`config.mk`:
```
export PLATFORM = asap7
export DESIGN_NAME = led_step_sequencer
export DESIGN_NICKNAME = d
export VERILOG_FILES = /design/src/rtl/led_seq_pkg.sv /design/src/rtl/pb_sync_edge.sv /design/src/rtl/led_step_sequencer.sv
export SDC_FILE = /design/constraint.sdc
export NUM_CORES = 1
export LEC_CHECK = 0
export BUFFER_PORTS_ARGS = -buffer_cell BUFx4_ASAP7_75t_R
export CAP_MARGIN = 15
export CORE_ASPECT_RATIO = 1.25
export CORE_MARGIN = 1
export CORE_UTILIZATION = 55
export CORNER = BC
export DETAILED_ROUTE_END_ITERATION = 16
export PLACE_DENSITY = 0.85
export SETUP_SLACK_MARGIN = 20.0
export SLEW_MARGIN = 20
export SYNTH_ARGS = -nofsm -noshare
export SYNTH_HDL_FRONTEND = slang
export SYNTH_SLANG_ARGS = --single-unit
```
`constraint.sdc`:
```
# times in ps, capacitances in fF
create_clock -name o_clk -period 190 [get_ports o_clk]
set_input_delay 9.5 -clock o_clk [delete_from_list [all_inputs] [get_ports o_clk]]
set_output_delay 9.5 -clock o_clk [all_outputs]
set_load 1 [all_outputs]
```
`src/rtl/led_seq_pkg.sv`:
```
// Shared types and helpers for the LED step sequencer.
// Mode codes, FSM states and the step counter width.
package led_seq_pkg;

  localparam logic [1:0] MODE_FILL   = 2'd0;
  localparam logic [1:0] MODE_CHASE  = 2'd1;
  localparam logic [1:0] MODE_CNTDN  = 2'd2;
  localparam logic [1:0] MODE_BOUNCE = 2'd3;

  typedef enum logic [1:0] {
    IDLE,
    RUN,
    PAUSE,
    DONE
  } state_t;

  // Step counter width: max(1, clog2(n)).
  function automatic int step_width(input int n);
    return (n > 2) ? $clog2(n) : 1;
  endfunction

endpackage

```
`src/rtl/pb_sync_edge.sv`:
```
// Push-button synchroniser with falling-edge detector.
// Emits a registered one-cycle press pulse per button press.
module pb_sync_edge #(
  parameter int SYNC_STAGES = 2
) (
  input  logic o_clk,
  input  logic rst,
  input  logic pb_n,
  output logic press
);

  logic [SYNC_STAGES-1:0] r_sync;
  logic                   r_last;
  logic                   r_press;

  // Shift pb_n through the chain and flag the 1->0 transition.
  always_ff @(posedge o_clk or posedge rst) begin
    if (rst) begin
      r_sync  <= '1;
      r_last  <= 1'b1;
      r_press <= 1'b0;
    end else begin
      r_sync  <= {r_sync[SYNC_STAGES-2:0], pb_n};
      r_last  <= r_sync[SYNC_STAGES-1];
      r_press <= r_last & ~r_sync[SYNC_STAGES-1];
    end
  end

  assign press = r_press;

endmodule

```
`src/rtl/led_step_sequencer.sv`:
```
// N-LED step sequencer with four patterns and pause/resume.
// A button press starts, pauses, resumes or restarts a run.
module led_step_sequencer
  import led_seq_pkg::*;
#(
  parameter int N_LED       = 4,
  parameter int DIP_W       = 4,
  parameter int SYNC_STAGES = 2
) (
  input  logic             o_clk,
  input  logic             rst,
  input  logic [DIP_W-1:0] dip,
  input  logic [1:0]       mode,
  input  logic             pb_n,
  output logic [N_LED-1:0] led_n,
  output logic             busy,
  output logic             done
);

  localparam int SW = step_width(N_LED);
  localparam logic [SW-1:0] LAST = SW'(N_LED - 1);

  state_t           r_state;
  state_t           w_next;
  logic [DIP_W-1:0] r_per;
  logic [DIP_W-1:0] r_tick;
  logic [1:0]       r_mode;
  logic [SW-1:0]    r_step;
  logic             r_dir;
  logic             r_busy;
  logic             r_done;
  logic             w_press;
  logic             w_tick_end;
  logic             w_last;
  logic             w_start;
  logic             w_adv;
  logic [N_LED-1:0] w_lit;

  pb_sync_edge #(
    .SYNC_STAGES(SYNC_STAGES)
  ) u_pb (
    .o_clk(o_clk),
    .rst  (rst),
    .pb_n (pb_n),
    .press(w_press)
  );

  assign w_tick_end = (r_tick == r_per - DIP_W'(1));
  assign w_last     = (r_step == LAST);
  assign w_start    = w_press &&
                      (r_state == IDLE || r_state == DONE);
  assign w_adv      = (r_state == RUN) && !w_press;

  // Next-state decode; a press always wins over a step boundary.
  always_comb begin
    w_next = r_state;
    unique case (r_state)
      IDLE:  if (w_press) w_next = RUN;
      RUN: begin
        if (w_press)
          w_next = PAUSE;
        else if (w_tick_end && w_last &&
                 r_mode != MODE_BOUNCE)
          w_next = DONE;
      end
      PAUSE: if (w_press) w_next = RUN;
      DONE:  if (w_press) w_next = RUN;
      default: w_next = IDLE;
    endcase
  end

  // State register with busy/done registered alongside.
  always_ff @(posedge o_clk or posedge rst) begin
    if (rst) begin
      r_state <= IDLE;
      r_busy  <= 1'b0;
      r_done  <= 1'b0;
    end else begin
      r_state <= w_next;
      r_busy  <= (w_next == RUN) || (w_next == PAUSE);
      r_done  <= (w_next == DONE);
    end
  end

  // Latch period/mode on start; advance tick, step and bounce direction.
  always_ff @(posedge o_clk or posedge rst) begin
    if (rst) begin
      r_per  <= DIP_W'(1);
      r_mode <= MODE_FILL;
      r_tick <= '0;
      r_step <= '0;
      r_dir  <= 1'b1;
    end else if (w_start) begin
      r_per  <= (dip == '0) ? DIP_W'(1) : dip;
      r_mode <= mode;
      r_tick <= '0;
      r_step <= '0;
      r_dir  <= 1'b1;
    end else if (w_adv && w_tick_end) begin
      r_tick <= '0;
      if (r_mode != MODE_BOUNCE) begin
        if (!w_last)
          r_step <= r_step + SW'(1);
      end else if (r_dir) begin
        if (w_last) begin
          r_dir  <= 1'b0;
          r_step <= r_step - SW'(1);
        end else begin
          r_step <= r_step + SW'(1);
        end
      end else begin
        if (r_step == '0) begin
          r_dir  <= 1'b1;
          r_step <= r_step + SW'(1);
        end else begin
          r_step <= r_step - SW'(1);
        end
      end
    end else if (w_adv) begin
      r_tick <= r_tick + DIP_W'(1);
    end
  end

  // Pattern decode from registered state, step and mode only.
  always_comb begin
    w_lit = '0;
    if (r_state != IDLE) begin
      for (int i = 0; i < N_LED; i++) begin
        unique case (r_mode)
          MODE_FILL:  w_lit[i] = (i <= int'(r_step));
          MODE_CHASE: w_lit[i] = (i == int'(r_step));
          MODE_CNTDN: w_lit[i] = (i <= N_LED - 1 - int'(r_step));
          default:    w_lit[i] = (i == int'(r_step));
        endcase
      end
    end
  end

  assign led_n = ~w_lit;
  assign busy  = r_busy;
  assign done  = r_done;

endmodule

```
==> results of run 1 <==
cells in the mapped netlist, types with 2 or more instances:
cell,n
OA21x2,11
AND5x1,2
AND3x1,5
AOI211x1,2
XNOR2x1,3
AND2x2,4
AOI21x1,2
AO21x1,5
INVx1,17
AND4x2,2
OA211x2,3
AND4x1,4
AO21x2,2
NAND2x2,2
DFFASRHQNx1,21
NOR2x1,3
OAI21x1,4
NAND2x1,11
XOR2x2,2
BUFx6f,4
OR2x2,5
OR3x1,4
layout make-up:
| cell class | count | area, um^2 | area share (%) |
|---|---|---|---|
| repair buffers | 55 | 5.41 | 20.8 |
| inverters | 17 | 0.773 | 2.97 |
| tie cells | 21 | 0.919 | 3.54 |
| flip-flops and latches | 21 | 7.96 | 30.6 |
| well taps | 46 | 1.34 | 5.16 |
| multi-input cells | 83 | 9.27 | 35.7 |
| clock buffers | 3 | 0.219 | 0.842 |
| clock inverters | 1 | 0.0875 | 0.337 |
per-stage QoR:
step / setup slack (ps) / cells
2_1_floorplan: 19.1 / 148
3_3_place_gp: 4.52 / 210
3_5_place_dp: 2.91 / 210
4_1_cts: 8.12 / 240
5_1_grt: 1.74 / 247
6_report: 4.38 / 247
report_power, final:
group           total, W  switching (W)  internal (W)
Combinational   0.000796       0.000337      0.000459
Sequential      0.000314      0.0000691      0.000245
Clock          0.0000812      0.0000559     0.0000253
Total            0.00119       0.000462      0.000729
registers in the layout, summed over array words and instances (netlist names):
signal       count
busy             1
done             1
r_dir            1
r_mode           2
r_per            4
r_state          2
r_step           2
r_tick           4
u_pb.press       1
u_pb.r_last      1
u_pb.r_sync      2
worst paths after layout:
path,startpoint,end,slack (ps),depth (start not counted)
setup reg to reg,r_state[0],r_tick[2],4,6
hold reg to reg,u_pb.r_sync[0],u_pb.r_sync[1],32,1
hold / removal,dip[0],r_per[0],0.9,4
setup / recovery,r_state[0],r_tick[2],4,6
max in group asynchronous,rst,r_tick[2],125,4
min in group asynchronous,rst,r_step[1],10,3
worst max-delay path, stage by stage, from the launching register on:
cell         delay (ps)
DFFASRHQNx1          51
BUFx3                20
XNOR2x1              14
AND2x2               16
OR3x2                30
XOR2x2               26
AND3x1               17
what timing repair did:
action / CTS / global route
cloned: 1 / 0
setup endpoints to repair: 19 / 20
hold endpoints to repair: 12 / 0
gates resized for setup: 10 / 8
setup buffers: 18 / 7
hold buffers: 7 / 0
pin swaps: 6 / 9
metal layers:
metal / vias up / wire length (um)
M1: 548 / -
M2: 802 / 120
M4: 9 / 36
M7: - / 0
M6: 0 / 0
M3: 104 / 220
M5: 0 / 7
cells by family after synthesis:
kind of cell / after synthesis / synth area share [%]
simple gates: 45 / 23.1
compound gates: 31 / 19.1
buf+inv: 23 / 8.20
flops: 21 / 43.0
xor+xnor: 7 / 6.38
other cells: 1 / 0.236
==> metrics.md, run 1 <==
| Metric | Value |
|---|---|
| CTS Buffer Depth | `2` |
| Global routing usage on M4 | `2.23%` |
| Post-DP Area | `22.1 um^2` |
| Max Clk Rate | `5390 MHz` |
| Data arrival time of the worst path | `211 ps` |
| Max-slew violation count | `0` |
| Vias | `1,463` |
| First-pass GRT wire length | `600 um` |
| Clock slew at reported path FFs | `30 ps` |
| CTS tree | `built` |
| Iter 0 DRT Violations | `22` |
| Final Hold Violating Endpoints | `0` |
| Top Ports | `15` |
| Top_reg_cell synth | `DFFASRHQNx1` |
| Synthesized area per cell | `0.145 um^2` |
| Normalized max-slew margin | `67.8%` |
| HP Class | `input port to register` |
| Most frequent cells in the layout | `BUFx3, DFFASRHQNx1, TIEHIx1` |
| Clock Latency Late Sink | `36 ps` |
| CP Class | `register to register` |
| RD Place Congestion | `0.521` |
| Max-cap violation count | `0` |
| Yosys top cell by area | `DFFASRHQNx1` |
| Area share of the largest cell type after synthesis | `43.0%` |
| Chip height | `8.48 um` |
| RSZ-0062 raised after global routing | `true` |
| Vias in the first global route | `1,366` |
| Netlist cell types | `32` |
| Overall Global Routing Usage | `7.93%` |
| # port buffers | `14` |
| Routing usage on M2 | `14.7%` |
| GR peak layer | `M3` |
| Final ANT Viol Nets | `0` |
| Overflow after GRT | `0` |
| Fin nets | `211` |
| Status | `completed` |
| Flop and latch count out of synthesis | `21` |
| Synthesis-to-finish area growth | `40.4%` |
| Die Area | `61.0 um^2` |
| Die Wd | `7.19 um` |
| Total iterations of the first detailed-routing run | `2` |
| Sequential cell area fraction in the yosys report | `43.0%` |
| DR DRC count | `0` |
| Share of cells above drive strength 1 | `50.2%` |
| Drt wl/cell | `1.56 um` |
| Post-detail-place hpwl | `236 um` |
| Vias per cell | `5.92` |
| IR drop worst, VDD | `0.0258 V` |
| Final setup TNS | `0 ps` |
| Post-synthesis cell count | `128` |
| Pin count of the biggest net entering global routing | `15` |
| TritonCTS Buffers | `3` |
| Ranking of synthesized cells by area | `DFFASRHQNx1, OA21x2, NAND2x1` |
| Post-route clock period utilization | `97.7%` |
| Final setup viols | `0` |
| Core Area | `31.9 um^2` |
| Clock Sink Count | `21` |
| Worst Clk Skew | `3.78 ps` |
| Syn Std Cell Area | `18.5 um^2` |
| Pwr dens | `45,800 nW/um^2` |
| GR Util M3 | `18.9%` |
| Hold Worst Slack | `0.887 ps` |
| Pleak | `15.6 nW` |
| Root Buffer | `BUFx2` |
| Worst Setup End Kind | `register` |
| Crit path launch type | `register` |
| WL final | `385 um` |
| Final Util | `81.6%` |
| Tot Pwr | `0.00119 W` |
| Cell Rows | `23` |
| Initial core utilization | `58.1%` |
| Final Cell Area | `26.0 um^2` |
| Tmin final | `186 ps` |
| Share of flip-flops with an asynchronous set or reset | `100%` |
| Most common cell after layout, fill and taps aside | `BUFx3` |
| Worst slew pin tran | `103 ps` |
| Worst-path fanout max | `4` |
| Fillers | `122` |
| Synth warn | `1` |
| H-tree Lvls | `1` |
| Critical path data required time | `215 ps` |
| Number of diodes | `0` |
(Power assumes the default switching activity.)
==> run 2: changes to the inputs <==
==> constraint.sdc (replaced) <==
# times in ps, capacitances in fF
create_clock -name o_clk -period 180 [get_ports o_clk]
set_input_delay 9 -clock o_clk [delete_from_list [all_inputs] [get_ports o_clk]]
set_output_delay 9 -clock o_clk [all_outputs]
set_load 1 [all_outputs]
==> run 2 against run 1 <==
Compared with the run above: critical endpoint is now r_state[1]; clock power is 2.7% higher; core utilization is 1.8 points higher; design area is 2.2% higher; total power is 9.3% higher; die area stayed put; non-clock buffer count is 4 higher; the run now ends with negative setup slack unresolved; global-route usage is 0.36 points higher; critical path depth is 1 lower; setup slack worse by 5.5 ps; final cell count is 1.6% higher; first-iteration DRC count is 55% higher.
==> metrics.md, run 2 (synthesized netlist as in run 1, its figures left out) <==
| Metric | Value |
|---|---|
| Vias per cell | `5.82` |
| Post-DP Area | `22.5 um^2` |
| Hold Worst Slack | `1.35 ps` |
| Normalized max-slew margin | `76.6%` |
| First-pass GRT wire length | `635 um` |
| Final ANT Viol Nets | `0` |
| CTS tree | `built` |
| Failing checks | `negative setup slack` |
| Pin count of the biggest net entering global routing | `12` |
| WL final | `395 um` |
| # port buffers | `14` |
| Cell Rows | `23` |
| H-tree Lvls | `1` |
| TritonCTS Buffers | `3` |
| Number of diodes | `0` |
| Critical path data required time | `202 ps` |
| Die Wd | `7.19 um` |
| Final Hold Violating Endpoints | `0` |
| Die Area | `61.0 um^2` |
| Worst-path fanout max | `7` |
| Tmin final | `181 ps` |
| Worst Clk Skew | `4.22 ps` |
| Clock Latency Late Sink | `36 ps` |
| Clock slew at reported path FFs | `28 ps` |
| Drt wl/cell | `1.57 um` |
| Worst slew pin tran | `75.0 ps` |
| CP Cell Sequence | `INVx1, AND4x2, OA31x2, AO21x1, OA211x2` |
| Sequential Area | `7.96 um^2` |
| Data arrival time of the worst path | `203 ps` |
| CTS Buffer Depth | `2` |
| RSZ-0062 raised after global routing | `true` |
| Fillers | `139` |
| Vias in the first global route | `1,435` |
| Total iterations of the first detailed-routing run | `3` |
| Fin nets | `215` |
| Pwr dens | `49,000 nW/um^2` |
| Max-cap violation count | `0` |
| RD Place Congestion | `0.484` |
| Multi-input logic area | `9.16 um^2` |
| Core Area | `31.9 um^2` |
| Crit path launch type | `register` |
| HP Class | `input port to register` |
| Post-detail-place hpwl | `241 um` |
| IR drop worst, VDD | `0.0324 V` |
| Status | `complete, but fails checks` |
| Most common cell after layout, fill and taps aside | `BUFx3` |
| Slowest cell delay on critical path | `59 ps` |
| Iter 0 DRT Violations | `34` |
| Initial core utilization | `58.1%` |
| Overall Global Routing Usage | `8.29%` |
| Vias | `1,461` |
| Slowest CP cell | `DFFASRHQNx1` |
| Worst Setup End Kind | `register` |
| Final setup viols | `2` |
| Pleak | `16.1 nW` |
| Final Cell Area | `26.6 um^2` |
| Most frequent cells in the layout | `BUFx3, DFFASRHQNx1, TIEHIx1` |
| Max Clk Rate | `5520 MHz` |
| Top Registers | `r_per x4, r_tick x4` |
| Final worst slack | `-1.08 ps` |
| Share of cells above drive strength 1 | `49.8%` |
| CP Class | `register to register` |
| Max-slew violation count | `0` |
| Final setup TNS | `-1.39 ps` |
| Synthesis-to-finish area growth | `43.6%` |
| Top Ports | `15` |
| DR DRC count | `0` |
| Clock Sink Count | `21` |
| Overflow after GRT | `0` |
| Root Buffer | `BUFx2` |
| Post-route clock period utilization | `101%` |
| Chip height | `8.48 um` |
[run 2: per-layer routing]
| metal | global-route usage (%) | up-vias | routed length, um | part of all wire (%) |
|---|---|---|---|---|
| M1 | - | 557 | - | - |
| M6 | 0 | 0 | 0 | 0 |
| M7 | 0 | - | 0 | 0 |
| M5 | 3.12 | 0 | 15 | 3.8 |
| M3 | 19.0 | 83 | 226 | 57 |
| M2 | 15.3 | 804 | 124 | 31 |
| M4 | 2.64 | 17 | 30 | 7.6 |
[run 2: final timing paths]
path	startpoint	endpoint	slack, ps	depth (start not counted)
max	r_per[1]	r_state[1]	-1	5
min	mode[1]	r_mode[1]	1	3
max reg2reg	r_per[1]	r_state[1]	-1	5
min reg2reg	u_pb.r_sync[0]	u_pb.r_sync[1]	32	1
max in group asynchronous	rst	r_step[1]	126	4
min in group asynchronous	rst	r_state[0]	3	3
[run 2: stage by stage]
step | total power, W | util (%) | setup WS (ps) | std cells
floorplan | 0.000855 | - | 9.15 | 148
global placement | 0.000965 | 70.5 | 7.63 | 213
detailed placement | 0.000977 | 70.5 | 4.56 | 213
CTS | 0.00126 | 82.2 | 2.50 | 250
global route | 0.00134 | 83.4 | -4.74 | 251
finish | 0.00130 | 83.4 | -1.08 | 251
[run 2: power breakdown]
group / internal [W] / total (W) / switching, W
registers: 0.000258 / 0.000316 / 0.0000579
clock network: 0.0000298 / 0.0000834 / 0.0000536
logic: 0.000528 / 0.000902 / 0.000374
total: 0.000816 / 0.00130 / 0.000485
[run 2: layout make-up]
type	count	share of cell area, %
multi-input combinational	83	34.5
sequential	21	30.0
timing repair buffer	59	23.1
tap	46	5.05
tie	21	3.46
inverter	17	2.85
clock buffer	4	1.10
[run 2: worst max-delay path, delay by kind of cell, from the launching register on]
kind / cells / cell delay, ps
compound gates: 3 / 66
flops: 1 / 59
simple gates: 1 / 27
buf+inv: 1 / 15
[run 2: timing repair]
action                                  in CTS  in global routing
setup buffers                               25                  1
resized for setup                           17                  9
hold buffers                                 7                  0
cloned                                       1                  0
endpoints found under the hold margin        9                  0
endpoints found under the setup margin      20                 20
pin swaps                                   10                  9
==> run 3: changes to the inputs <==
--- a/config.mk
+++ b/config.mk
@@ -9,10 +9,10 @@
 export CAP_MARGIN = 15
 export CORE_ASPECT_RATIO = 1.25
 export CORE_MARGIN = 1
-export CORE_UTILIZATION = 55
+export CORE_UTILIZATION = 39
 export CORNER = BC
 export DETAILED_ROUTE_END_ITERATION = 16
-export PLACE_DENSITY = 0.85
+export PLACE_DENSITY = 0.67
 export SETUP_SLACK_MARGIN = 20.0
 export SLEW_MARGIN = 20
 export SYNTH_ARGS = -nofsm -noshare
==> run 3 against run 2 <==
Compared with the run above: the run still ends with negative setup slack unresolved; wire length fell by 16%; global-route usage fell by 3.0 points; largest cell class unchanged; highest routed layer unchanged; first-iteration DRC count fell by 53%; setup slack improved by 0.34 ps; die area rose by 30%; clock-buffer cell count fell by 1; total power fell by 3.3%; sequential cell count did not move; sequential power barely moved.
==> metrics.md, run 3 (synthesized netlist as in run 1, its figures left out) <==
| Metric | Value |
|---|---|
| Status | `complete, but fails checks` |
| Failing checks | `negative setup slack` |
| Worst-path fanout max | `7` |
| RSZ-0062 raised after global routing | `true` |
| Top Registers | `r_per x4, r_tick x4` |
| Vias in the first global route | `1,356` |
| Post-route clock period utilization | `100%` |
| Cell Rows | `28` |
| Critical path data required time | `204 ps` |
| R2r endpoint | `r_state[1]` |
| Die Area | `79.2 um^2` |
| Reg2Reg Depth | `5` |
| H-tree Lvls | `1` |
| Most common cell after layout, fill and taps aside | `BUFx3` |
| Overflow after GRT | `0` |
| Clock Latency Late Sink | `36 ps` |
| CP Depth | `5` |
| Worst slew pin tran | `88.8 ps` |
| Most frequent cells in the layout | `BUFx3, DFFASRHQNx1, TIEHIx1` |
| Post-detail-place hpwl | `246 um` |
| Normalized max-slew margin | `72.2%` |
| Crit path launch type | `register` |
| RD Place Congestion | `0.494` |
| Min-delay src | `dip[0]` |
| First-pass GRT wire length | `560 um` |
| Drt wl/cell | `1.28 um` |
| CP Cell Sequence | `INVx1, AND4x2, OA31x2, AO21x1, OA211x2` |
| WP buf/inv | `1` |
| Pleak | `15.4 nW` |
| Max-cap violation count | `0` |
| Tot Pwr | `0.00126 W` |
| Total iterations of the first detailed-routing run | `2` |
| Critical path origin | `r_per[1]` |
| Share of cells above drive strength 1 | `52.0%` |
| Final non-filler cell total | `260` |
| CTS tree | `built` |
| HP Class | `input port to register` |
| Max Clk Rate | `5530 MHz` |
| Number of diodes | `0` |
| Pwr dens | `47,400 nW/um^2` |
| Die Wd | `8.16 um` |
| Final Hold Violating Endpoints | `0` |
| TritonCTS Buffers | `3` |
| Final worst slack | `-0.735 ps` |
| Critical path's top delay family | `compound AO/OA/AOI/OAI gates` |
| Synthesis-to-finish area growth | `43.5%` |
| Vias | `1,388` |
| Tmin final | `181 ps` |
| Core Area | `46.1 um^2` |
| CTS Buffer Depth | `2` |
| Worst setup path endpoint | `r_state[1]` |
| Hold Path Depth | `4` |
| Fin nets | `214` |
| Chip height | `9.70 um` |
| Worst Setup End Kind | `register` |
| Overall Global Routing Usage | `5.25%` |
| IR drop worst, VDD | `0.00737 V` |
| Top Ports | `15` |
| Pin count of the biggest net entering global routing | `14` |
| Iter 0 DRT Violations | `16` |
| Initial core utilization | `40.1%` |
| Worst Clk Skew | `3.04 ps` |
| Placed Cells | `224` |
| Final ANT Viol Nets | `0` |
| Fillers | `245` |
| Clock Sink Count | `21` |
| Max-slew violation count | `0` |
| R2R Setup Slk | `-0.7 ps` |
| Clock slew at reported path FFs | `30 ps` |
| Hold Worst Slack | `0.266 ps` |
| CP Class | `register to register` |
| WL final | `332 um` |
| Final setup TNS | `-0.763 ps` |
| Root Buffer | `BUFx2` |
| Final Util | `57.6%` |
| DR DRC count | `0` |
| Final setup viols | `2` |
| Slowest cell delay on critical path | `59 ps` |
| Data arrival time of the worst path | `204 ps` |
| Vias per cell | `5.34` |
| Reg-to-Reg Start | `r_per[1]` |
| # port buffers | `14` |
| Slowest CP cell | `DFFASRHQNx1` |
==> run 3: area by class of cell <==
class | count | area, um^2 | share of cell area, %
Inverter | 17 | 0.802 | 3.02
Tap cell | 56 | 1.63 | 6.15
Timing Repair Buffer | 58 | 5.53 | 20.8
Clock buffer | 3 | 0.219 | 0.824
Sequential cell | 21 | 7.96 | 30.0
Tie cell | 21 | 0.919 | 3.46
Multi-Input combinational cell | 83 | 9.40 | 35.4
Clock inverter | 1 | 0.0875 | 0.329
==> run 3: worst register-to-register path: stages, from the launching register on <==
cell         delay, ps
DFFASRHQNx1         59
INVx1               15
AND4x2              26
OA31x2              33
AO21x1              16
OA211x2             19
==> run 3: per-layer routing <==
layer | share of wire, % | routed length, um | GRT usage (%) | vias to the layer above
M7 | 0 | 0 | 0 | -
M6 | 0 | 0 | 0 | 0
M5 | 2.1 | 7 | 1.53 | 0
M4 | 6.0 | 20 | 1.20 | 9
M3 | 57 | 188 | 12.6 | 76
M2 | 35 | 115 | 9.86 | 749
M1 | - | - | - | 554
==> run 3: power breakdown <==
part / leakage (nW) / internal [W] / switching, W / total, W
Combinational: 12.7 / 0.000494 / 0.000359 / 0.000853
Sequential: 2.47 / 0.000258 / 0.0000597 / 0.000318
Clock: 0.196 / 0.0000267 / 0.0000615 / 0.0000882
==> run 3: worst min path at each step <==
stage | to | slack [ps]
final | r_per[0] | 0.3
after global routing | r_mode[0] | 0.8
after CTS | r_mode[1] | 0.2
after detailed placement | u_pb.r_sync[0] | 15
after global placement | u_pb.r_sync[0] | 15
after floorplan | u_pb.r_sync[0] | -1
==> run 3: repair_timing <==
action | CTS | global route
hold buffers | 7 | 1
hold endpoints to repair | 11 | 1
cloned | 1 | 0
endpoints found under the setup margin | 20 | 20
gates resized for setup | 7 | 11
pin swaps | 15 | 6
setup buffers | 20 | 3
==> run 3: stage by stage <==
step	instance area, um^2	setup slack [ps]
floorplan	19.4	9.15
global placement	22.8	2.20
detailed placement	22.8	-2.29
CTS	25.8	0.882
global route	26.6	-3.68
finish	26.6	-0.735
